This design was run with modified .lib files in place of the original ASAP7 PDK's. Gate delays, capacitances and power were changed (see the excerpt below), so these are not the results of the original ASAP7. The PDK's .lef, .gds and wire RC files are unchanged.

`config.mk`:
```
export PLATFORM = asap7
export DESIGN_NAME = multicycle_ctrl_fsm
export DESIGN_NICKNAME = d
export VERILOG_FILES = /design/src/rtl/riscv_ctrl_pkg.sv /design/src/rtl/mem_wait_timer.sv /design/src/rtl/multicycle_ctrl_fsm.sv
export SDC_FILE = /design/constraint.sdc
export NUM_CORES = 1
export LEC_CHECK = 0
export BUFFER_PORTS_ARGS = -buffer_cell BUFx4_ASAP7_75t_R
export CAP_MARGIN = 20
export CORE_ASPECT_RATIO = 1.2
export CORE_UTILIZATION = 30
export CORNER = TC
export CTS_CLUSTER_SIZE = 10
export DETAILED_ROUTE_END_ITERATION = 12
export PLACE_DENSITY = 0.61
export SETUP_SLACK_MARGIN = 10.0
export SLEW_MARGIN = 20
export SYNTH_ARGS = -nofsm -noshare
export SYNTH_HDL_FRONTEND = slang
export SYNTH_SLANG_ARGS = --single-unit
export TC_NLDM_LIB_FILES = /design/modified/asap7sc7p5t_AO_RVT_TT_nldm_211120.lib /design/modified/asap7sc7p5t_INVBUF_RVT_TT_nldm_220122.lib /design/modified/asap7sc7p5t_OA_RVT_TT_nldm_211120.lib /design/modified/asap7sc7p5t_SIMPLE_RVT_TT_nldm_211120.lib /design/modified/asap7sc7p5t_SEQ_RVT_TT_nldm_220123.lib
```
`constraint.sdc`:
```
# times in ps, capacitances in fF
create_clock -name clk -period 260 [get_ports clk]
set_clock_uncertainty 5 [all_clocks]
set_input_delay 65 -clock clk [delete_from_list [all_inputs] [get_ports clk]]
set_output_delay 65 -clock clk [all_outputs]
set_load 5 [all_outputs]
```
`src/rtl/riscv_ctrl_pkg.sv`:
```
// Shared constants and state encoding for the multi-cycle RV32 control sequencer.
// Used by multicycle_ctrl_fsm and its testbench.
package riscv_ctrl_pkg;

    // Opcode field IR[6:0] of the supported instruction classes
    localparam logic [6:0] OP_RTYPE  = 7'b0110011;
    localparam logic [6:0] OP_ITYPE  = 7'b0010011;
    localparam logic [6:0] OP_LOAD   = 7'b0000011;
    localparam logic [6:0] OP_STORE  = 7'b0100011;
    localparam logic [6:0] OP_BRANCH = 7'b1100011;

    // ALU operation select driven to the ALU control decoder
    localparam logic [1:0] ALUOP_ADD   = 2'b00;
    localparam logic [1:0] ALUOP_SUB   = 2'b01;
    localparam logic [1:0] ALUOP_FUNCT = 2'b10;

    typedef enum logic [3:0] {
        ST_FETCH  = 4'd0,
        ST_DECODE = 4'd1,
        ST_EXEC   = 4'd2,
        ST_ALUWB  = 4'd3,
        ST_ADDR   = 4'd4,
        ST_MEMRD  = 4'd5,
        ST_LDWB   = 4'd6,
        ST_MEMWR  = 4'd7,
        ST_BRANCH = 4'd8,
        ST_HALT   = 4'd9
    } ctrl_state_t;

    // States that finish an instruction when they fall back to FETCH
    function automatic logic is_retire_state(input ctrl_state_t st);
        return (st == ST_ALUWB) || (st == ST_LDWB) ||
               (st == ST_MEMWR) || (st == ST_BRANCH);
    endfunction

endpackage

```
`src/rtl/mem_wait_timer.sv`:
```
// Memory wait-state watchdog.
// Down-counter loaded with MEM_WAIT_MAX whenever no access is stalled and
// decremented on every stalled cycle. o_expired flags that the current cycle
// is the MEM_WAIT_MAX-th cycle of the access: a ready in this cycle is still
// accepted, a stall in this cycle is a bus error.
module mem_wait_timer #(
    parameter int unsigned MEM_WAIT_MAX = 15
) (
    input  logic clk,
    input  logic reset,
    input  logic i_clear,
    input  logic i_count,
    output logic o_expired
);

    localparam int unsigned W = $clog2(MEM_WAIT_MAX + 1);
    localparam logic [W-1:0] LOAD_VAL = W'(MEM_WAIT_MAX);

    logic [W-1:0] r_remain;

    // Reload on clear, otherwise count down once per stalled cycle (saturating)
    always_ff @(posedge clk) begin
        if (reset || i_clear) begin
            r_remain <= LOAD_VAL;
        end else if (i_count && (r_remain != '0)) begin
            r_remain <= r_remain - 1'b1;
        end
    end

    assign o_expired = (r_remain == W'(1));

endmodule

```
`src/rtl/multicycle_ctrl_fsm.sv`:
```
// Multi-cycle sequencer for the RV32 subset datapath (R, I-ALU, LW, SW, BEQ).
// Drives the shared ALU, register file and unified memory port; handles
// memory wait states with a timeout, and halts on illegal opcodes/bus errors.
// Optional performance counters are built when CTRL_PERF_CNT_EN is defined;
// otherwise cycle_count and instr_count are tied to zero.
//
//  state     | meaning
//  ----------+-----------------------------------------------------------
//  FETCH     | idle when !run; else read IR from memory at PC, PC+4 on ready
//  DECODE    | register read, dispatch on opcode
//  EXEC      | R/I ALU operation
//  ALUWB     | write ALU result to rd, retire
//  ADDR      | effective address = rs1 + imm
//  MEMRD     | load access at ALUOut, wait for ready
//  LDWB      | write MDR to rd, retire
//  MEMWR     | store access at ALUOut, wait for ready, retire
//  BRANCH    | compare rs1/rs2, conditional PC update, retire
//  HALT      | illegal opcode or bus error; left only through reset
module multicycle_ctrl_fsm
    import riscv_ctrl_pkg::*;
#(
    parameter int unsigned MEM_WAIT_MAX = 15,
    parameter int unsigned CNT_W        = 32
) (
    input  logic             clk,
    input  logic             reset,
    input  logic             run,
    input  logic [6:0]       opcode,
    input  logic             mem_ready,
    output logic             PCWrite,
    output logic             PCWriteCond,
    output logic             IorD,
    output logic             IRWrite,
    output logic             MemRead,
    output logic             MemWrite,
    output logic             RegWrite,
    output logic             MemToReg,
    output logic             ALUSrc,
    output logic [1:0]       ALUOp,
    output logic             IllegalInstr,
    output logic             BusError,
    output logic             Halted,
    output logic [CNT_W-1:0] cycle_count,
    output logic [CNT_W-1:0] instr_count
);

    ctrl_state_t r_state;
    ctrl_state_t w_state_next;
    logic        r_illegal;
    logic        r_bus_err;
    logic        w_set_illegal;
    logic        w_set_bus_err;
    logic        w_mem_active;
    logic        w_mem_wait;
    logic        w_timer_expired;

    // Stalled access: a memory state is driving a request and memory is not ready
    assign w_mem_wait = w_mem_active & ~mem_ready;

    // The timer is held at full count except while an access is stalled, so it is
    // always fresh on entry to FETCH/MEMRD/MEMWR.
    mem_wait_timer #(
        .MEM_WAIT_MAX (MEM_WAIT_MAX)
    ) u_mem_wait_timer (
        .clk       (clk),
        .reset     (reset),
        .i_clear   (~w_mem_wait),
        .i_count   (w_mem_wait),
        .o_expired (w_timer_expired)
    );

    // State register
    always_ff @(posedge clk) begin
        if (reset) begin
            r_state <= ST_FETCH;
        end else begin
            r_state <= w_state_next;
        end
    end

    // Sticky error flags, cleared only by reset
    always_ff @(posedge clk) begin
        if (reset) begin
            r_illegal <= 1'b0;
            r_bus_err <= 1'b0;
        end else begin
            if (w_set_illegal) r_illegal <= 1'b1;
            if (w_set_bus_err) r_bus_err <= 1'b1;
        end
    end

    // Next-state logic
    always_comb begin
        w_state_next  = r_state;
        w_set_illegal = 1'b0;
        w_set_bus_err = 1'b0;
        w_mem_active  = 1'b0;
        case (r_state)
            ST_FETCH: begin
                if (run) begin
                    w_mem_active = 1'b1;
                    if (mem_ready) begin
                        w_state_next = ST_DECODE;
                    end else if (w_timer_expired) begin
                        w_set_bus_err = 1'b1;
                        w_state_next  = ST_HALT;
                    end
                end
            end
            ST_DECODE: begin
                case (opcode)
                    OP_RTYPE, OP_ITYPE: w_state_next = ST_EXEC;
                    OP_LOAD, OP_STORE:  w_state_next = ST_ADDR;
                    OP_BRANCH:          w_state_next = ST_BRANCH;
                    default: begin
                        w_set_illegal = 1'b1;
                        w_state_next  = ST_HALT;
                    end
                endcase
            end
            ST_EXEC:   w_state_next = ST_ALUWB;
            ST_ALUWB:  w_state_next = ST_FETCH;
            ST_ADDR:   w_state_next = (opcode == OP_LOAD) ? ST_MEMRD : ST_MEMWR;
            ST_MEMRD: begin
                w_mem_active = 1'b1;
                if (mem_ready) begin
                    w_state_next = ST_LDWB;
                end else if (w_timer_expired) begin
                    w_set_bus_err = 1'b1;
                    w_state_next  = ST_HALT;
                end
            end
            ST_LDWB:   w_state_next = ST_FETCH;
            ST_MEMWR: begin
                w_mem_active = 1'b1;
                if (mem_ready) begin
                    w_state_next = ST_FETCH;
                end else if (w_timer_expired) begin
                    w_set_bus_err = 1'b1;
                    w_state_next  = ST_HALT;
                end
            end
            ST_BRANCH: w_state_next = ST_FETCH;
            ST_HALT:   w_state_next = ST_HALT;
            // Unused encodings fall back to a clean instruction boundary
            default:   w_state_next = ST_FETCH;
        endcase
    end

    // Output decode; everything is forced low while reset is held
    always_comb begin
        PCWrite      = 1'b0;
        PCWriteCond  = 1'b0;
        IorD         = 1'b0;
        IRWrite      = 1'b0;
        MemRead      = 1'b0;
        MemWrite     = 1'b0;
        RegWrite     = 1'b0;
        MemToReg     = 1'b0;
        ALUSrc       = 1'b0;
        ALUOp        = ALUOP_ADD;
        IllegalInstr = 1'b0;
        BusError     = 1'b0;
        Halted       = 1'b0;
        if (!reset) begin
            IllegalInstr = r_illegal;
            BusError     = r_bus_err;
            case (r_state)
                ST_FETCH: begin
                    if (run) begin
                        MemRead = 1'b1;
                        IorD    = 1'b0;
                        if (mem_ready) begin
                            IRWrite = 1'b1;
                            PCWrite = 1'b1;
                        end
                    end
                end
                ST_EXEC: begin
                    if (opcode == OP_ITYPE) begin
                        ALUSrc = 1'b1;
                        ALUOp  = ALUOP_ADD;
                    end else begin
                        ALUSrc = 1'b0;
                        ALUOp  = ALUOP_FUNCT;
                    end
                end
                ST_ALUWB: begin
                    RegWrite = 1'b1;
                    MemToReg = 1'b0;
                end
                ST_ADDR: begin
                    ALUSrc = 1'b1;
                    ALUOp  = ALUOP_ADD;
                end
                ST_MEMRD: begin
                    MemRead = 1'b1;
                    IorD    = 1'b1;
                end
                ST_LDWB: begin
                    RegWrite = 1'b1;
                    MemToReg = 1'b1;
                end
                ST_MEMWR: begin
                    MemWrite = 1'b1;
                    IorD     = 1'b1;
                end
                ST_BRANCH: begin
                    ALUSrc      = 1'b0;
                    ALUOp       = ALUOP_SUB;
                    PCWriteCond = 1'b1;
                end
                ST_HALT:  Halted = 1'b1;
                default: ;
            endcase
        end
    end

`ifdef CTRL_PERF_CNT_EN
    logic [CNT_W-1:0] r_cycle_count;
    logic [CNT_W-1:0] r_instr_count;
    logic             w_retire;

    assign w_retire = is_retire_state(r_state) && (w_state_next == ST_FETCH);

    // Free-running performance counters, wrapping at 2^CNT_W, frozen in HALT
    always_ff @(posedge clk) begin
        if (reset) begin
            r_cycle_count <= '0;
            r_instr_count <= '0;
        end else begin
            if (r_state != ST_HALT) r_cycle_count <= r_cycle_count + 1'b1;
            if (w_retire)           r_instr_count <= r_instr_count + 1'b1;
        end
    end

    assign cycle_count = reset ? '0 : r_cycle_count;
    assign instr_count = reset ? '0 : r_instr_count;
`else
    assign cycle_count = '0;
    assign instr_count = '0;
`endif

endmodule

```
`asap7_excerpts/config.mk`:
```
# Some lines of asap7/config.mk
# A value set with ?= is a default, which the design's own settings replace.
export DONT_USE_CELLS          = *x1p*_ASAP7* *xp*_ASAP7*
export DONT_USE_CELLS          += SDF* ICG*
export IO_PLACER_H             ?= M4
export IO_PLACER_V             ?= M5
export MIN_ROUTING_LAYER       ?= M2
export MIN_CLK_ROUTING_LAYER   ?= M4
export MAX_ROUTING_LAYER       ?= M7
```
`asap7_excerpts/tech.lef`:
```
# Some lines of asap7/lef/asap7_tech_1x_201209.lef
LAYER M2
  TYPE ROUTING ;
  DIRECTION HORIZONTAL ;
  WIDTH 0.018 ;
  PITCH 0.045 0.036 ;
END M2
LAYER M3
  TYPE ROUTING ;
  DIRECTION VERTICAL ;
  PITCH 0.036 ;
  WIDTH 0.018 ;
END M3
LAYER M4
  TYPE ROUTING ;
  DIRECTION HORIZONTAL ;
  PITCH 0.048 ;
  WIDTH 0.024 ;
END M4
LAYER M5
  TYPE ROUTING ;
  DIRECTION VERTICAL ;
  PITCH 0.048 ;
  WIDTH 0.024 ;
END M5
LAYER M6
  TYPE ROUTING ;
  DIRECTION HORIZONTAL ;
  PITCH 0.064 ;
  WIDTH 0.032 ;
END M6
LAYER M7
  TYPE ROUTING ;
  DIRECTION VERTICAL ;
  PITCH 0.064 ;
  WIDTH 0.032 ;
  TYPE ROUTING ;
  DIRECTION VERTICAL ;
END M7
# Some lines of asap7/lef/asap7sc7p5t_28_R_1x_220121a.lef
SITE asap7sc7p5t
  CLASS CORE ;
  SIZE 0.054 BY 0.270 ;
END asap7sc7p5t
```
`asap7_excerpts/setRC.tcl`:
```
# Some lines of asap7/setRC.tcl
# Resistance in kohm and capacitance in fF, per um of wire. Final timing uses extracted values instead.
set_layer_rc -layer M2 -resistance 4.62311E-02 -capacitance 1.84542E-01
set_layer_rc -layer M3 -resistance 3.63251E-02 -capacitance 1.53955E-01
set_layer_rc -layer M4 -resistance 2.03083E-02 -capacitance 1.89434E-01
set_layer_rc -layer M5 -resistance 1.93005E-02 -capacitance 1.71593E-01
set_layer_rc -layer M6 -resistance 1.18619E-02 -capacitance 1.76146E-01
set_layer_rc -layer M7 -resistance 1.25311E-02 -capacitance 1.47030E-01
set_wire_rc -signal -resistance 3.23151E-02 -capacitance 1.73323E-01
set_wire_rc -clock -resistance 5.13971E-02 -capacitance 1.44549E-01
```
`asap7_excerpts/modified/cells.lib`:
```
/* Modified .lib (not the original ASAP7 values) */
/* Excerpt of the modified library that the flow read. It holds, for a selection of cell families,
   the type with the most total area after synthesis of the first run. It also covers part of the
   worst setup path after synthesis of the first run. Some of that path's arcs have their delay
   table, with only the index points near the path's slews and loads. The other tables are samples,
   cut to their first index points. All files have the units and conditions of the first. Everything
   else is left out. */
/* /design/modified/asap7sc7p5t_AO_RVT_TT_nldm_211120.lib (modified) */
library (asap7sc7p5t_AO_RVT_TT_nldm_211120) {
  delay_model : table_lookup;
  capacitive_load_unit (1,ff);
  leakage_power_unit : "1pW";
  time_unit : "1ps";
  voltage_unit : "1V";
  nom_voltage : 0.7;
  lu_table_template (delay_template_7x7_x1) {
    variable_1 : input_net_transition;
    variable_2 : total_output_net_capacitance;
  }
  cell (AOI21x1_ASAP7_75t_R) {
    area : 0.11664;
    leakage_power () {
      value : 179.012;
    }
    pin (Y) {
      direction : output;
      function : "(!A1 * !B) + (!A2 * !B)";
      timing () {
        related_pin : "A1";
        timing_sense : negative_unate;
        timing_type : combinational;
        cell_rise (delay_template_7x7_x1) {
          index_1 ("5, 10");
          index_2 ("0.36, 0.72");
          values ( \
            "7.97727, 9.46912", \
            "9.19492, 10.6726" \
          );
        }
      }
    }
    pin (A1) {
      direction : input;
      capacitance : 0.801014;
    }
    pin (A2) {
      direction : input;
      capacitance : 0.693568;
    }
    pin (B) {
      direction : input;
      capacitance : 0.816746;
    }
  }
}
/* /design/modified/asap7sc7p5t_INVBUF_RVT_TT_nldm_220122.lib (modified) */
library (asap7sc7p5t_INVBUF_RVT_TT_nldm_211120) {
  lu_table_template (delay_template_7x7_x1) {
    variable_1 : input_net_transition;
    variable_2 : total_output_net_capacitance;
  }
  power_lut_template (power_template_7x7_x1) {
    variable_1 : input_transition_time;
    variable_2 : total_output_net_capacitance;
  }
  cell (BUFx2_ASAP7_75t_R) {
    area : 0.0729;
    leakage_power () {
      value : 197.818;
    }
    pin (Y) {
      direction : output;
      function : "A";
      timing () {
        related_pin : "A";
        timing_sense : positive_unate;
        timing_type : combinational;
        cell_rise (delay_template_7x7_x1) {
          index_1 ("40, 80");
          index_2 ("2.88, 5.76, 11.52");
          values ( \
            "33.5232, 40.0927, 52.5711", \
            "41.567, 48.1842, 60.7296" \
          );
        }
        cell_fall (delay_template_7x7_x1) {
          index_1 ("5, 10");
          index_2 ("2.88, 5.76");
          values ( \
            "23.2391, 28.9229", \
            "25.0827, 30.7671" \
          );
        }
      }
      internal_power () {
        related_pin : "A";
        rise_power (power_template_7x7_x1) {
          index_1 ("5, 10");
          index_2 ("1.44, 2.88, 5.76");
          values ( \
            "0.191172, 0.200314, 0.20857", \
            "0.187163, 0.195546, 0.204895" \
          );
        }
      }
    }
    pin (A) {
      direction : input;
      capacitance : 0.411395;
    }
  }
  cell (INVx1_ASAP7_75t_R) {
    area : 0.04374;
    leakage_power () {
      value : 86.4584;
    }
    pin (Y) {
      direction : output;
      function : "!A";
      timing () {
        related_pin : "A";
        timing_sense : negative_unate;
        timing_type : combinational;
        cell_rise (delay_template_7x7_x1) {
          index_1 ("10, 20, 40");
          index_2 ("1.44, 2.88, 5.76");
          values ( \
            "13.0098, 19.3904, 32.1866", \
            "17.1008, 23.7044, 36.3524", \
            "23.1824, 31.6244, 44.7573" \
          );
        }
      }
    }
    pin (A) {
      direction : input;
      capacitance : 0.502142;
    }
  }
}
/* /design/modified/asap7sc7p5t_OA_RVT_TT_nldm_211120.lib (modified) */
library (asap7sc7p5t_OA_RVT_TT_nldm_211120) {
  lu_table_template (delay_template_7x7_x1) {
    variable_1 : input_net_transition;
    variable_2 : total_output_net_capacitance;
  }
  cell (OA21x2_ASAP7_75t_R) {
    area : 0.10206;
    leakage_power () {
      value : 369.87;
    }
    pin (Y) {
      direction : output;
      function : "(A1 * B) + (A2 * B)";
      timing () {
        related_pin : "A1";
        timing_sense : positive_unate;
        timing_type : combinational;
        cell_rise (delay_template_7x7_x1) {
          index_1 ("5, 10");
          index_2 ("1.44, 2.88, 5.76");
          values ( \
            "17.6693, 20.7587, 26.1207", \
            "18.9433, 22.0306, 27.386" \
          );
        }
      }
    }
    pin (A1) {
      direction : input;
      capacitance : 0.449294;
    }
    pin (A2) {
      direction : input;
      capacitance : 0.473762;
    }
    pin (B) {
      direction : input;
      capacitance : 0.46385;
    }
  }
}
/* /design/modified/asap7sc7p5t_SIMPLE_RVT_TT_nldm_211120.lib (modified) */
library (asap7sc7p5t_SIMPLE_RVT_TT_nldm_211120) {
  lu_table_template (delay_template_7x7_x1) {
    variable_1 : input_net_transition;
    variable_2 : total_output_net_capacitance;
  }
  power_lut_template (power_template_7x7_x1) {
    variable_1 : input_transition_time;
    variable_2 : total_output_net_capacitance;
  }
  cell (AND2x2_ASAP7_75t_R) {
    area : 0.08748;
    pin (Y) {
      direction : output;
      function : "(A * B)";
      timing () {
        related_pin : "B";
        timing_sense : positive_unate;
        timing_type : combinational;
        cell_rise (delay_template_7x7_x1) {
          index_1 ("20, 40, 80");
          index_2 ("2.88, 5.76, 11.52");
          values ( \
            "24.902, 30.5622, 41.1389", \
            "29.5667, 35.2921, 45.831", \
            "35.6684, 41.4375, 52.0954" \
          );
        }
      }
    }
    pin (A) {
      direction : input;
      capacitance : 0.521992;
    }
    pin (B) {
      direction : input;
      capacitance : 0.568428;
    }
  }
  cell (AND4x1_ASAP7_75t_R) {
    area : 0.10206;
    leakage_power () {
      value : 132.664;
    }
    pin (Y) {
      direction : output;
      function : "(A * B * C * D)";
      internal_power () {
        related_pin : "D";
        rise_power (power_template_7x7_x1) {
          index_1 ("5, 10");
          index_2 ("0.72, 1.44");
          values ( \
            "0.101374, 0.104963", \
            "0.0981709, 0.10166" \
          );
        }
      }
    }
    pin (A) {
      direction : input;
      capacitance : 0.64219;
    }
    pin (B) {
      direction : input;
      capacitance : 0.596723;
    }
    pin (C) {
      direction : input;
      capacitance : 0.593248;
    }
    pin (D) {
      direction : input;
      capacitance : 0.613201;
    }
  }
  cell (NAND2x1_ASAP7_75t_R) {
    area : 0.08748;
    leakage_power () {
      value : 120.431;
    }
    pin (Y) {
      direction : output;
      function : "(!A) + (!B)";
      timing () {
        related_pin : "A";
        timing_sense : negative_unate;
        timing_type : combinational;
        cell_rise (delay_template_7x7_x1) {
          index_1 ("5, 10, 20");
          index_2 ("0.72, 1.44, 2.88");
          values ( \
            "9.54693, 12.274, 17.593", \
            "11.1251, 13.9417, 19.2429", \
            "14.4906, 17.2541, 22.6211" \
          );
        }
      }
    }
    pin (A) {
      direction : input;
      capacitance : 0.970379;
    }
    pin (B) {
      direction : input;
      capacitance : 0.970524;
    }
  }
  cell (NOR2x1_ASAP7_75t_R) {
    area : 0.08748;
    leakage_power () {
      value : 117.35;
    }
    pin (Y) {
      direction : output;
      function : "(!A * !B)";
      timing () {
        related_pin : "A";
        timing_sense : negative_unate;
        timing_type : combinational;
        cell_rise (delay_template_7x7_x1) {
          index_1 ("5, 10, 20");
          index_2 ("0.72, 1.44");
          values ( \
            "9.59102, 12.4904", \
            "11.1448, 14.0671", \
            "13.6119, 16.8636" \
          );
        }
      }
    }
    pin (A) {
      direction : input;
      capacitance : 0.741006;
    }
    pin (B) {
      direction : input;
      capacitance : 0.752713;
    }
  }
  cell (OR4x1_ASAP7_75t_R) {
    area : 0.10206;
    leakage_power () {
      value : 131.464;
    }
    pin (Y) {
      direction : output;
      function : "(A) + (B) + (C) + (D)";
      timing () {
        related_pin : "A";
        timing_sense : positive_unate;
        timing_type : combinational;
        cell_rise (delay_template_7x7_x1) {
          index_1 ("5, 10");
          index_2 ("0.72, 1.44, 2.88");
          values ( \
            "10.3923, 12.7529, 17.2366", \
            "11.6974, 14.0468, 18.5347" \
          );
        }
      }
    }
    pin (A) {
      direction : input;
      capacitance : 0.441169;
    }
    pin (B) {
      direction : input;
      capacitance : 0.408373;
    }
    pin (C) {
      direction : input;
      capacitance : 0.405355;
    }
    pin (D) {
      direction : input;
      capacitance : 0.419752;
    }
  }
  cell (TIELOx1_ASAP7_75t_R) {
    area : 0.04374;
    leakage_power () {
      value : 3.46018;
    }
    pin (L) {
      direction : output;
      function : "0";
    }
  }
  cell (XOR2x2_ASAP7_75t_R) {
    area : 0.16038;
    leakage_power () {
      value : 591.059;
    }
    pin (Y) {
      direction : output;
      function : "(A * !B) + (!A * B)";
      timing () {
        related_pin : "A";
        timing_sense : positive_unate;
        timing_type : combinational;
        when : "!B";
        cell_rise (delay_template_7x7_x1) {
          index_1 ("5, 10, 20");
          index_2 ("1.44, 2.88, 5.76");
          values ( \
            "14.7823, 17.2893, 21.5859", \
            "15.5564, 18.0617, 22.3582", \
            "16.9918, 19.4854, 23.7669" \
          );
        }
      }
    }
    pin (A) {
      direction : input;
      capacitance : 0.95767;
    }
    pin (B) {
      direction : input;
      capacitance : 1.01091;
    }
  }
}
/* /design/modified/asap7sc7p5t_SEQ_RVT_TT_nldm_220123.lib (modified) */
library (asap7sc7p5t_SEQ_RVT_TT_nldm_220123) {
  lu_table_template (delay_template_7x7) {
    variable_1 : input_net_transition;
    variable_2 : total_output_net_capacitance;
  }
  power_lut_template (passive_power_template_7x1) {
    variable_1 : input_transition_time;
  }
  cell (DFFHQNx1_ASAP7_75t_R) {
    area : 0.2916;
    leakage_power () {
      value : 376.769;
    }
    pin (QN) {
      direction : output;
      function : "IQN";
      timing () {
        related_pin : "CLK";
        timing_sense : non_unate;
        timing_type : rising_edge;
        cell_rise (delay_template_7x7) {
          index_1 ("5, 10, 20");
          index_2 ("0.72, 1.44, 2.88");
          values ( \
            "37.5085, 41.4068, 47.7559", \
            "38.889, 42.7918, 49.1422", \
            "41.4957, 45.3995, 51.7493" \
          );
        }
      }
    }
    pin (CLK) {
      direction : input;
      capacitance : 0.389284;
      internal_power () {
        when : "(!D * !QN)";
        fall_power (passive_power_template_7x1) {
          index_1 ("5, 10");
          values ( \
            "0.516453, 0.513365" \
          );
        }
      }
    }
    pin (D) {
      direction : input;
      capacitance : 0.458234;
    }
    ff (IQN,IQNN) {
      clocked_on : "CLK";
      next_state : "!D";
    }
  }
}
```
Results with the modified .lib:
* Cells and area after synthesis of the first run, for the excerpt's cell types
Cells by type:
- BUFx2 | count 73, total area 5.322 sq um
- DFFHQNx1 | count 10, total area 2.916 sq um
- AND4x1 | count 10, total area 1.021 sq um
- NOR2x1 | count 10, total area 0.875 sq um
- OA21x2 | count 7, total area 0.714 sq um
- INVx1 | count 16, total area 0.700 sq um
- OR4x1 | count 5, total area 0.510 sq um
- AOI21x1 | count 4, total area 0.467 sq um
- NAND2x1 | count 4, total area 0.350 sq um
- AND2x2 | count 3, total area 0.262 sq um
- XOR2x2 | count 1, total area 0.160 sq um
- TIELOx1 | count 1, total area 0.044 sq um
- types not in the excerpt (12) | count 42, total area 4.738 sq um
- all cells | count 186, total area 18.079 sq um

* Worst setup path after synthesis of the first run, arc by arc
OpenSTA, ideal clock, no wires.
Start of the path: path kind input to output, arrival at the input port 65.0 ps
Arc by arc:
- BUFx2 | arc A to Y, edges fall to fall, input slew 0.0 ps, output load 4.72 fF, cell delay 25.0 ps, arrival at the output 90.0 ps
- INVx1 | arc A to Y, edges fall to rise, input slew 21.9 ps, output load 1.63 fF, cell delay 18.6 ps, arrival at the output 108.6 ps
- AND2x2 | arc B to Y, edges rise to rise, input slew 22.2 ps, output load 2.96 fF, cell delay 25.6 ps, arrival at the output 134.2 ps
- AND4x1 | arc C to Y, edges rise to rise, input slew 16.6 ps, output load 5.41 fF, cell delay 47.9 ps, arrival at the output 182.1 ps
- BUFx2 | arc A to Y, edges rise to rise, input slew 48.8 ps, output load 5.00 fF, cell delay 40.1 ps, arrival at the output 222.2 ps
At the end point: data arrival time 222.2 ps, data required time 190.0 ps, slack -32.2 ps

Results with the modified .lib:
==> results.ini, run 1 <==
[worst_setup_path]
end_kind = primary output
worst-path-buf-inv = 3
crit_family = simple AND/OR/NAND/NOR gates
crit_chain = BUFx4f > INVx3 > AND5x2 > AND4x1 > OA211x2 > BUFx6f
critPathLaunchType = input pin
worstPathRequired_ps = 190
cp.arrival_ps = 196
crit_slowest_cell = AND5x2
cp_slowest_stage_delay_ps = 36
cp_max_fo = 3
path_class = in -> out

[global_route]
grt_pass1_vias = 1445
grtUsageTotal_pct = 4.73
overflow = 0
grt_max_degree = 11
grt_first_pass_wirelength_um = 578

[placed_design]
post-place-ws_ps = -29.5
globalplace.congestion = 0.525
dp_hpwl_um = 308
numPortBuffers = 24
placed_area_um2 = 20.3

[power]
power.total_uw = 139
leakage_uw = 0.0372
ir_drop_mv = 1.30
p_per_area_mw_per_mm2 = 5860

[finish]
nFillCells = 337
syn_to_final_growth_pct = 30.8
layout.nets = 240
design_area_um2 = 23.6
antenna_cells = 0
drive_gt1_share_pct = 40.5
regArea_um2 = 2.96
multi_input_area_um2 = 8.51

[synth]
yosysSeqAreaShare_pct = 16.1
yosysUniqueCellTypes = 24
ys_ff_latch = 10
netlist_area_um2 = 18.1
synthFlopType = DFFHQNx1
avgSynthCellArea_um2 = 0.0972
synthCells = 186
ys_warn_count = 1
postSynth.asyncResetShare_pct = 0

[clock_network]
clk_pin_slew_ps = 17
cts.root.buffer_cell = BUFx2
clock-sinks = 10
hold_buffers = 0
numCtsBuffers = 3
clk_latency_ps = 40
cts_tree = done
htree_levels = 1
clockBufferDepth = 2

[sta]
drv_slew = 0
worst_slew_pin_slew_ps = 54.0
max-slew-margin-rel_pct = 83.1
finalCritPeriodShare_pct = 102
period_needed_ps = 266
setup_viol = 4
fmax_mhz = 3760
rsz0062_at_grt = yes
setup_ws_ps = -6.06
final-hold-violation-count = 0

[floorplan]
die_area_um2 = 95.4
ios = 89
coreArea_um2 = 58.8
die-width_um = 9.09
start_util_pct = 30.8
rows = 31
die_h_um = 10.5

[detailed_routing]
first_iter_violations = 24
routed_wl_um = 377
drt-wirelength-per-cell_um = 1.30
ant_nets = 0
firstDrtPassIters = 2
vias = 1420
drc = 0
via_per_inst = 4.91

[hold_path]
hp-class = reg -> reg

[flow_run]
max_cap_viol_count = 0

[run_status]
outcome = complete, but fails checks
violations = setup timing

## where the power goes
part           switching (uW)  internal, uW  leakage [uW]
sequential               1.78          42.6       0.00383
clock                    11.8          13.0      0.000297
combinational            45.7          23.7        0.0331
## synth_stat cells, drive strengths merged, types with 5 or more instances
cell / number / share of area, %
OR4: 5 / 2.8
OA21: 7 / 4.0
AND4: 10 / 5.6
INV: 16 / 3.9
BUF: 82 / 35
DFFHQN: 10 / 16
NOR2: 10 / 4.8
AND3: 10 / 4.8
OA211: 5 / 3.2
OR3: 5 / 2.4
## routing by layer
layer  global-route usage [%]  vias up  wire (um)
M1                          -      569          -
M2                       7.52      686        106
M3                       9.51      114        179
M4                       3.76       51         56
M5                       2.50        0         35
M6                          0        0          0
M7                          0        -          0
## cell families after synthesis
logic type / Yosys count / share of synthesized area [%]
and+or+nand+nor: 52 / 27.4
other: 1 / 0.242
xor gates and xnor gates: 1 / 0.887
buffers and inverters: 98 / 39.3
DFF: 10 / 16.1
AOI/OAI and AO/OA: 24 / 16.0
## timing repair
action / 4_1_cts / 5_1_grt
setup buffers: 15 / 2
pin swaps: 13 / 2
resized for setup: 51 / 1
setup endpoints to repair: 12 / 12
## cells in the final DEF (no fill, tap or decap)
cell type | netlist | layout
TIELOx1 | 1 | 64
BUFx3 | 4 | 25
BUFx6f | 5 | 20
INVx1 | 16 | 13
AND3x1 | 10 | 10
AND4x1 | 10 | 8
NOR2x1 | 10 | 7
OA21x2 | 7 | 7
DFFHQNx1 | 10 | 7
BUFx4 | 0 | 6
OR4x1 | 5 | 5
OR3x1 | 5 | 5
OA211x2 | 5 | 5
BUFx4f | 0 | 5
AOI21x1 | 4 | 4
AO21x1 | 4 | 4
NOR2x2 | 0 | 3
NAND2x1 | 4 | 3
INVx3 | 0 | 3
BUFx2 | 73 | 3
DFFHQNx2 | 0 | 3
AND4x2 | 0 | 2
AND5x1 | 3 | 2
AND2x2 | 3 | 2
OA31x2 | 2 | 2
AND2x4 | 0 | 1
NAND2x2 | 0 | 1
AND5x2 | 0 | 1
XOR2x2 | 1 | 1
AO211x2 | 1 | 1
NAND3x1 | 1 | 1
OR5x1 | 1 | 1
AO32x1 | 1 | 1
BUFx12f | 0 | 1
## flip-flops by register name (all words and copies together) (netlist names)
register / count
r_state: 4
r_illegal: 1
u_mem_wait_timer.r_remain: 4
r_bus_err: 1
## worst paths after layout
| check | slack [ps] | end | start | cells after the start |
|---|---|---|---|---|
| setup / recovery | -6 | ALUSrc | opcode[6] | 6 |
| hold / removal | 37 | r_bus_err | r_bus_err | 1 |
| setup reg to reg | 31 | r_state[1] | r_state[0] | 7 |
| hold reg to reg | 37 | r_bus_err | r_bus_err | 1 |
## through the flow
step	instances	TNS [ps]	utilization, %	hold WS (ps)
2_1_floorplan	249	0	-	36.0
3_3_place_gp	269	-61.0	34.5	36.9
3_5_place_dp	269	-62.2	34.5	37.7
4_1_cts	287	-21.7	39.9	37.7
5_1_grt	289	-62.8	40.2	40.3
6_report	289	-19.6	40.2	37.1
## cell type report
cell class,count,share of cell area [%]
tie cells,64,11.8
flip-flops and latches,10,12.5
well taps,62,7.64
multi-input cells,77,36.0
repair buffers,57,27.7
inverters,16,3.33
clock buffers,3,0.925
(Power assumes the default switching activity.)
==> inputs of run 2 (changes only) <==
--- a/config.mk
+++ b/config.mk
@@ -17,5 +17,7 @@
 export SLEW_MARGIN = 20
 export SYNTH_ARGS = -nofsm -noshare
 export SYNTH_HDL_FRONTEND = slang
+export SYNTH_HIERARCHICAL = 1
+export SYNTH_MINIMUM_KEEP_SIZE = 0
 export SYNTH_SLANG_ARGS = --single-unit
 export TC_NLDM_LIB_FILES = /design/modified/asap7sc7p5t_AO_RVT_TT_nldm_211120.lib /design/modified/asap7sc7p5t_INVBUF_RVT_TT_nldm_220122.lib /design/modified/asap7sc7p5t_OA_RVT_TT_nldm_211120.lib /design/modified/asap7sc7p5t_SIMPLE_RVT_TT_nldm_211120.lib /design/modified/asap7sc7p5t_SEQ_RVT_TT_nldm_220123.lib
Results with the modified .lib:
==> results.ini, run 2 <==
[sta]
worst_slew_pin_slew_ps = 39.5  ; was 54.0 ps
fin_hold_ws_ps = 51.4  ; was 37.1 ps
drv_slew = 0  ; unchanged
period_needed_ps = 275  ; was 266 ps
max-slew-margin-rel_pct = 87.6  ; was 83.1%
finalCritPeriodShare_pct = 106  ; was 102%
final-hold-violation-count = 0  ; unchanged
setup_ws_ps = -15.4  ; was -6.06 ps
rsz0062_at_grt = yes  ; unchanged
setup_viol = 10  ; was 4
fmax_mhz = 3630  ; was 3760 MHz

[worst_setup_path]
end_kind = primary output  ; unchanged
crit_chain = BUFx6f > AND2x4 > AO21x1 > AND4x1 > BUFx6f  ; was BUFx4f > INVx3 > AND5x2 > AND4x1 > OA211x2 > BUFx6f
crit_family = flip-flops  ; was simple AND/OR/NAND/NOR gates
cp.arrival_ps = 205  ; was 196 ps
cp_max_fo = 9  ; was 3
critPathLaunchType = flop  ; was input pin
worst-path-buf-inv = 2  ; was 3
cp_slowest_stage_delay_ps = 51  ; was 36 ps
startpoint = r_state[0]  ; was opcode[6]
crit_slowest_cell = DFFHQNx1  ; was AND5x2
path_class = reg -> out  ; was in -> out
worstPathRequired_ps = 190  ; about the same
cpMostUsedCell = BUFx6f
r2r-start = r_state[2]  ; was r_state[0]

[power]
ir_drop_mv = 1.44  ; was 1.30 mV
leakage_uw = 0.0354  ; was 0.0372 uW
p_per_area_mw_per_mm2 = 6050  ; was 5860 mW/mm2
power.total_uw = 137  ; was 139 uW

[hold_path]
hold_path_startpoint = r_bus_err  ; unchanged
hp-class = reg -> reg  ; unchanged

[finish]
drive_gt1_share_pct = 39.6  ; was 40.5%
nFillCells = 328  ; was 337
top_regs = r_state x4, u_mem_wait_timer/r_remain x4  ; was r_state x4, u_mem_wait_timer.r_remain x4
syn_to_final_growth_pct = 27.3  ; was 30.8%
antenna_cells = 0  ; unchanged
final_cell_mix = 64 x TIELOx1, 25 x BUFx3, 14 x BUFx6f, 13 x BUFx4, 11 x INVx1  ; was 64 x TIELOx1, 25 x BUFx3, 20 x BUFx6f, 13 x INVx1, 10 x AND3x1
design_area_um2 = 22.6  ; was 23.6 um2
layout.nets = 238  ; was 240
final_util_pct = 40.1  ; was 40.2%
layout_commonest_cell = TIELOx1  ; unchanged

[synth]
synthTopCellsByCount = 72 x BUFx2, 14 x INVx1, 10 x DFFHQNx1, 10 x NOR2x1  ; was 73 x BUFx2, 16 x INVx1
synthFlopType = DFFHQNx1  ; unchanged
yosysSeqAreaShare_pct = 16.4  ; was 16.1%
ys_warn_count = 33  ; was 1
ys_ff_latch = 10  ; unchanged
yosysMostFrequentCell = BUFx2  ; unchanged
avgSynthCellArea_um2 = 0.0966  ; was 0.0972 um2
postSynth.asyncResetShare_pct = 0  ; unchanged
yosysUniqueCellTypes = 28  ; was 24
synth.top_cell.area_share_pct = 29.5  ; was 29.4%
synth_area_leaders = BUFx2 30%, DFFHQNx1 16%, OA21x2 5.2%, NOR2x1 4.9%, AND3x1 4.4%  ; was BUFx2 29%, DFFHQNx1 16%, AND4x1 5.6%, AND3x1 4.8%, NOR2x1 4.8%
synthCells = 184  ; was 186
netlist_area_um2 = 17.8  ; was 18.1 um2
synth_top_area_cell = BUFx2  ; unchanged

[global_route]
overflow = 0  ; unchanged
grt_pass1_vias = 1375  ; was 1,445
grt_first_pass_wirelength_um = 561  ; was 578 um
grt_max_degree = 10  ; was 11
grtUsageTotal_pct = 4.59  ; was 4.73%

[clock_network]
numCtsBuffers = 3  ; unchanged
clk_pin_slew_ps = 17  ; about the same
cts_tree = done  ; unchanged
htree_levels = 1  ; unchanged
clk_latency_ps = 39  ; was 40 ps
clockBufferDepth = 2  ; unchanged
clock-sinks = 10  ; unchanged
hold_buffers = 0  ; unchanged
cts.root.buffer_cell = BUFx2  ; unchanged

[detailed_routing]
drt-wirelength-per-cell_um = 1.25  ; was 1.30 um
wl_m2_um = 105  ; was 106 um
dr_wl_m4_um = 61  ; was 56 um
firstDrtPassIters = 2  ; unchanged
vias = 1378  ; was 1,420
routed_wl_um = 357  ; was 377 um
via_per_inst = 4.84  ; was 4.91
wl_m3_um = 165  ; was 179 um
drc = 0  ; unchanged
ant_nets = 0  ; unchanged
top_layer = M5  ; unchanged
first_iter_violations = 29  ; was 24

[floorplan]
coreArea_um2 = 56.4  ; was 58.8 um2
rows = 30  ; was 31
ios = 89  ; unchanged
start_util_pct = 31.5  ; was 30.8%
die-width_um = 9.03  ; was 9.09 um
die_area_um2 = 94.2  ; was 95.4 um2
die_h_um = 10.4  ; was 10.5 um

[run_status]
outcome = complete, but fails checks  ; unchanged
violations = setup timing  ; unchanged

[placed_design]
placed_area_um2 = 20.6  ; was 20.3 um2
numPortBuffers = 24  ; unchanged
post-place-ws_ps = -16.3  ; was -29.5 ps
dp_hpwl_um = 311  ; was 308 um
globalplace.congestion = 0.490  ; was 0.525

[flow_run]
max_cap_viol_count = 0  ; unchanged

[run 2: changes by cell type after synthesis, sizes merged, moves of 3 or more]
cell	previous run	this run
AO21	4	7
BUF	82	78
NAND2	4	8
AND4	10	5
OR3	5	8
[run 2: worst min-delay path, delay by kind of cell, from the launching register on]
| family | cells | cell delay (ps) |
|---|---|---|
| simple gates | 1 | 12 |
| compound gates | 1 | 17 |
| flops | 1 | 39 |
[run 2: kinds of logic (layout without fill, tap and decap cells)]
kind of cell	after synthesis	count (layout)	share of synthesized area, %
AO/OA/AOI/OAI	26	26	16.1
other	1	64	0.246
flip-flops	10	10	16.4
XOR/XNOR	1	1	0.902
buffers and inverters	92	70	37.4
AND/OR/NAND/NOR	54	54	29.0
[run 2: worst paths after layout]
| check | endpoint | depth (start not counted) | slack (ps) |
|---|---|---|---|
| max | MemRead | 5 | -15 |
| min | r_bus_err | 2 | 51 |
| max reg2reg | u_mem_wait_timer/r_remain[2] | 8 | 14 |
| min reg2reg | r_bus_err | 2 | 51 |
[run 2: layout make-up]
cell class                 count  area [um2]  area share [%]
inverter                      14       0.656            2.90
clock buffer                   3       0.219           0.966
sequential                    10        2.95            13.0
tap                           60        1.75            7.73
tie                           64        2.80            12.4
timing repair buffer          53        5.67            25.1
multi-input combinational     81        8.59            38.0
[run 2: through the flow]
stage / std cells / setup TNS, ps
6_report: 285 / -113
3_3_place_gp: 271 / -25.8
2_1_floorplan: 247 / 0
5_1_grt: 285 / -191
4_1_cts: 280 / -134
3_5_place_dp: 271 / -26.7
[run 2: power by group]
part / total (uW) / internal (uW) / switching, uW
Sequential: 43.5 / 42.5 / 0.986
Clock: 24.5 / 13.0 / 11.6
Combinational: 68.8 / 22.4 / 46.4
[run 2: timing repair]
| action | CTS | global route |
|---|---|---|
| endpoints found under the hold margin | 0 | 0 |
| resized for setup | 28 | 2 |
| setup buffers | 6 | 5 |
| endpoints found under the setup margin | 12 | 15 |
| pin swaps | 9 | 7 |
[run 2: layer usage]
layer	track usage (%)	up-vias
M1	-	556
M5	2.38	0
M7	0	-
M3	8.66	121
M6	0	0
M4	3.56	46
M2	8.13	655
==> inputs of run 3 (changes only) <==
--- a/config.mk
+++ b/config.mk
@@ -7,7 +7,6 @@
 export LEC_CHECK = 0
 export BUFFER_PORTS_ARGS = -buffer_cell BUFx4_ASAP7_75t_R
 export CAP_MARGIN = 20
-export CORE_ASPECT_RATIO = 1.2
 export CORE_UTILIZATION = 30
 export CORNER = TC
 export CTS_CLUSTER_SIZE = 10
Results with the modified .lib:
==> results.ini, run 3 (synthesized netlist as in run 2, its figures left out) <==
[hold_path]
hold_path_startpoint = r_bus_err  ; unchanged
hold_path_depth = 2  ; unchanged
whs_endpoint = r_bus_err  ; unchanged
hp-class = reg -> reg  ; unchanged

[detailed_routing]
routed_wl_um = 347  ; was 357 um
wl_m3_um = 156  ; was 165 um
drc = 0  ; unchanged
drt-wirelength-per-cell_um = 1.25  ; about the same
via_per_inst = 4.91  ; was 4.84
dr_wl_m4_um = 40  ; was 61 um
vias = 1359  ; was 1,378
firstDrtPassIters = 3  ; was 2
first_iter_violations = 19  ; was 29
ant_nets = 0  ; unchanged
wl_m2_um = 130  ; was 105 um

[sta]
fmax_mhz = 3620  ; was 3630 MHz
drv_slew = 0  ; unchanged
tns_ps = -67.2  ; was -113 ps
rsz0062_at_grt = yes  ; unchanged
setup_ws_ps = -16.2  ; was -15.4 ps
worst_slew_pin_slew_ps = 37.7  ; was 39.5 ps
period_needed_ps = 276  ; was 275 ps
setup_viol = 10  ; unchanged
final-hold-violation-count = 0  ; unchanged
max-slew-margin-rel_pct = 88.2  ; was 87.6%
finalCritPeriodShare_pct = 106  ; about the same

[clock_network]
clk_pin_slew_ps = 20  ; was 17 ps
clockBufferDepth = 2  ; unchanged
clk_latency_ps = 41  ; was 39 ps
cts_tree = done  ; unchanged
htree_levels = 1  ; unchanged
hold_buffers = 0  ; unchanged
numCtsBuffers = 3  ; unchanged
clock-sinks = 10  ; unchanged
cts.root.buffer_cell = BUFx2  ; unchanged

[worst_setup_path]
r2r-start = r_state[0]  ; was r_state[2]
cp.arrival_ps = 206  ; was 205 ps
critPathLaunchType = flop  ; unchanged
worst-path-buf-inv = 2  ; unchanged
crit_chain = INVx1 > OR3x1 > OR4x1 > AOI21x1 > BUFx6f  ; was BUFx6f > AND2x4 > AO21x1 > AND4x1 > BUFx6f
r2r_end = u_mem_wait_timer/r_remain[2]  ; unchanged
worst-r2r-setup-slack_ps = 16  ; was 14 ps
cp_slowest_stage_delay_ps = 55  ; was 51 ps
crit_family = simple AND/OR/NAND/NOR gates  ; was flip-flops
crit_slowest_cell = DFFHQNx1  ; unchanged
end_kind = primary output  ; unchanged
reg2regPathDepth = 8  ; unchanged
cp_max_fo = 5  ; was 9
worstPathRequired_ps = 190  ; about the same
path_class = reg -> out  ; unchanged

[power]
p_per_area_mw_per_mm2 = 6700  ; was 6050 mW/mm2
leakage_uw = 0.0323  ; was 0.0354 uW
ir_drop_mv = 1.26  ; was 1.44 mV

[finish]
layout_commonest_cell = TIELOx1  ; unchanged
final_util_pct = 37.3  ; was 40.1%
nFillCells = 332  ; was 328
final_cell_mix = 64 x TIELOx1, 23 x BUFx3, 17 x BUFx4, 11 x INVx1, 10 x NOR2x1  ; was 64 x TIELOx1, 25 x BUFx3, 14 x BUFx6f, 13 x BUFx4, 11 x INVx1
multi_input_area_um2 = 8.41  ; was 8.59 um2
top_regs = r_state x4, u_mem_wait_timer/r_remain x4  ; unchanged
layout.nets = 233  ; was 238
regArea_um2 = 2.93  ; was 2.95 um2
syn_to_final_growth_pct = 21.8  ; was 27.3%
antenna_cells = 0  ; unchanged
drive_gt1_share_pct = 36.7  ; was 39.6%

[run_status]
violations = setup timing  ; unchanged
outcome = complete, but fails checks  ; unchanged

[global_route]
grt_max_degree = 16  ; was 10
grtUsageTotal_pct = 4.55  ; was 4.59%
overflow = 0  ; unchanged
grt_pass1_vias = 1322  ; was 1,375
grt_first_pass_wirelength_um = 573  ; was 561 um

[floorplan]
start_util_pct = 30.7  ; was 31.5%
die_h_um = 9.70  ; was 10.4 um
coreArea_um2 = 58.0  ; was 56.4 um2
rows = 28  ; was 30
die-width_um = 9.70  ; was 9.03 um
ios = 89  ; unchanged
die_area_um2 = 94.0  ; was 94.2 um2

[placed_design]
globalplace.congestion = 0.499  ; was 0.490
dp_hpwl_um = 302  ; was 311 um
post-place-ws_ps = -14.8  ; was -16.3 ps
numPortBuffers = 24  ; unchanged

[flow_run]
max_cap_viol_count = 0  ; unchanged

==> run 3: through the flow <==
stage	total power (uW)	hold WS [ps]	cells	area (um2)
floorplan	114	51.4	247	20.8
global placement	108	51.9	263	20.0
detailed placement	108	52.1	263	20.0
CTS	143	52.0	274	21.3
global route	150	54.3	277	21.7
finish	145	51.3	277	21.7
==> run 3: how the worst max path moves through the flow <==
stage / cells after the start / endpoint / slack, ps / startpoint
global route: 5 / ALUSrc / -23 / r_state[2]
detailed placement: 6 / ALUOp[1] / -15 / opcode[1]
CTS: 5 / MemRead / -16 / r_state[2]
floorplan: 4 / PCWrite / 6 / reset
finish: 5 / ALUSrc / -16 / r_state[2]
global placement: 6 / ALUOp[1] / -15 / opcode[1]
==> run 3: report_power, final <==
group	internal, uW	switching (uW)
combinational	21.2	46.0
sequential	42.3	1.10
clock	20.6	13.8
==> run 3: cell type report <==
cell class	count	area share (%)
multi-input cells	81	38.9
repair buffers	48	22.6
flip-flops and latches	10	13.5
tie cells	64	12.9
well taps	56	7.54
inverters	14	3.03
clock buffers	4	1.55
==> run 3: routing by layer <==
| metal | vias up | global-route usage, % | part of all wire (%) |
|---|---|---|---|
| M3 | 111 | 8.23 | 45 |
| M6 | 0 | 0 | 0 |
| M4 | 44 | 2.40 | 12 |
| M7 | - | 0 | 0 |
| M2 | 657 | 9.60 | 37 |
| M5 | 0 | 2.11 | 6.1 |
| M1 | 547 | - | - |
==> run 3: what timing repair did <==
item	in CTS	in global routing
pin swaps	6	4
setup endpoints to repair	12	14
setup buffers	7	3
resized for setup	17	3
==> run 3: worst register-to-register path, stage by stage, from the launching register on <==
cell,delay (ps)
DFFHQNx1,54
BUFx3,29
AND2x4,17
BUFx3,18
AND3x1,14
OA211x2,32
AND3x4,29
AND3x1,15
OR4x1,27
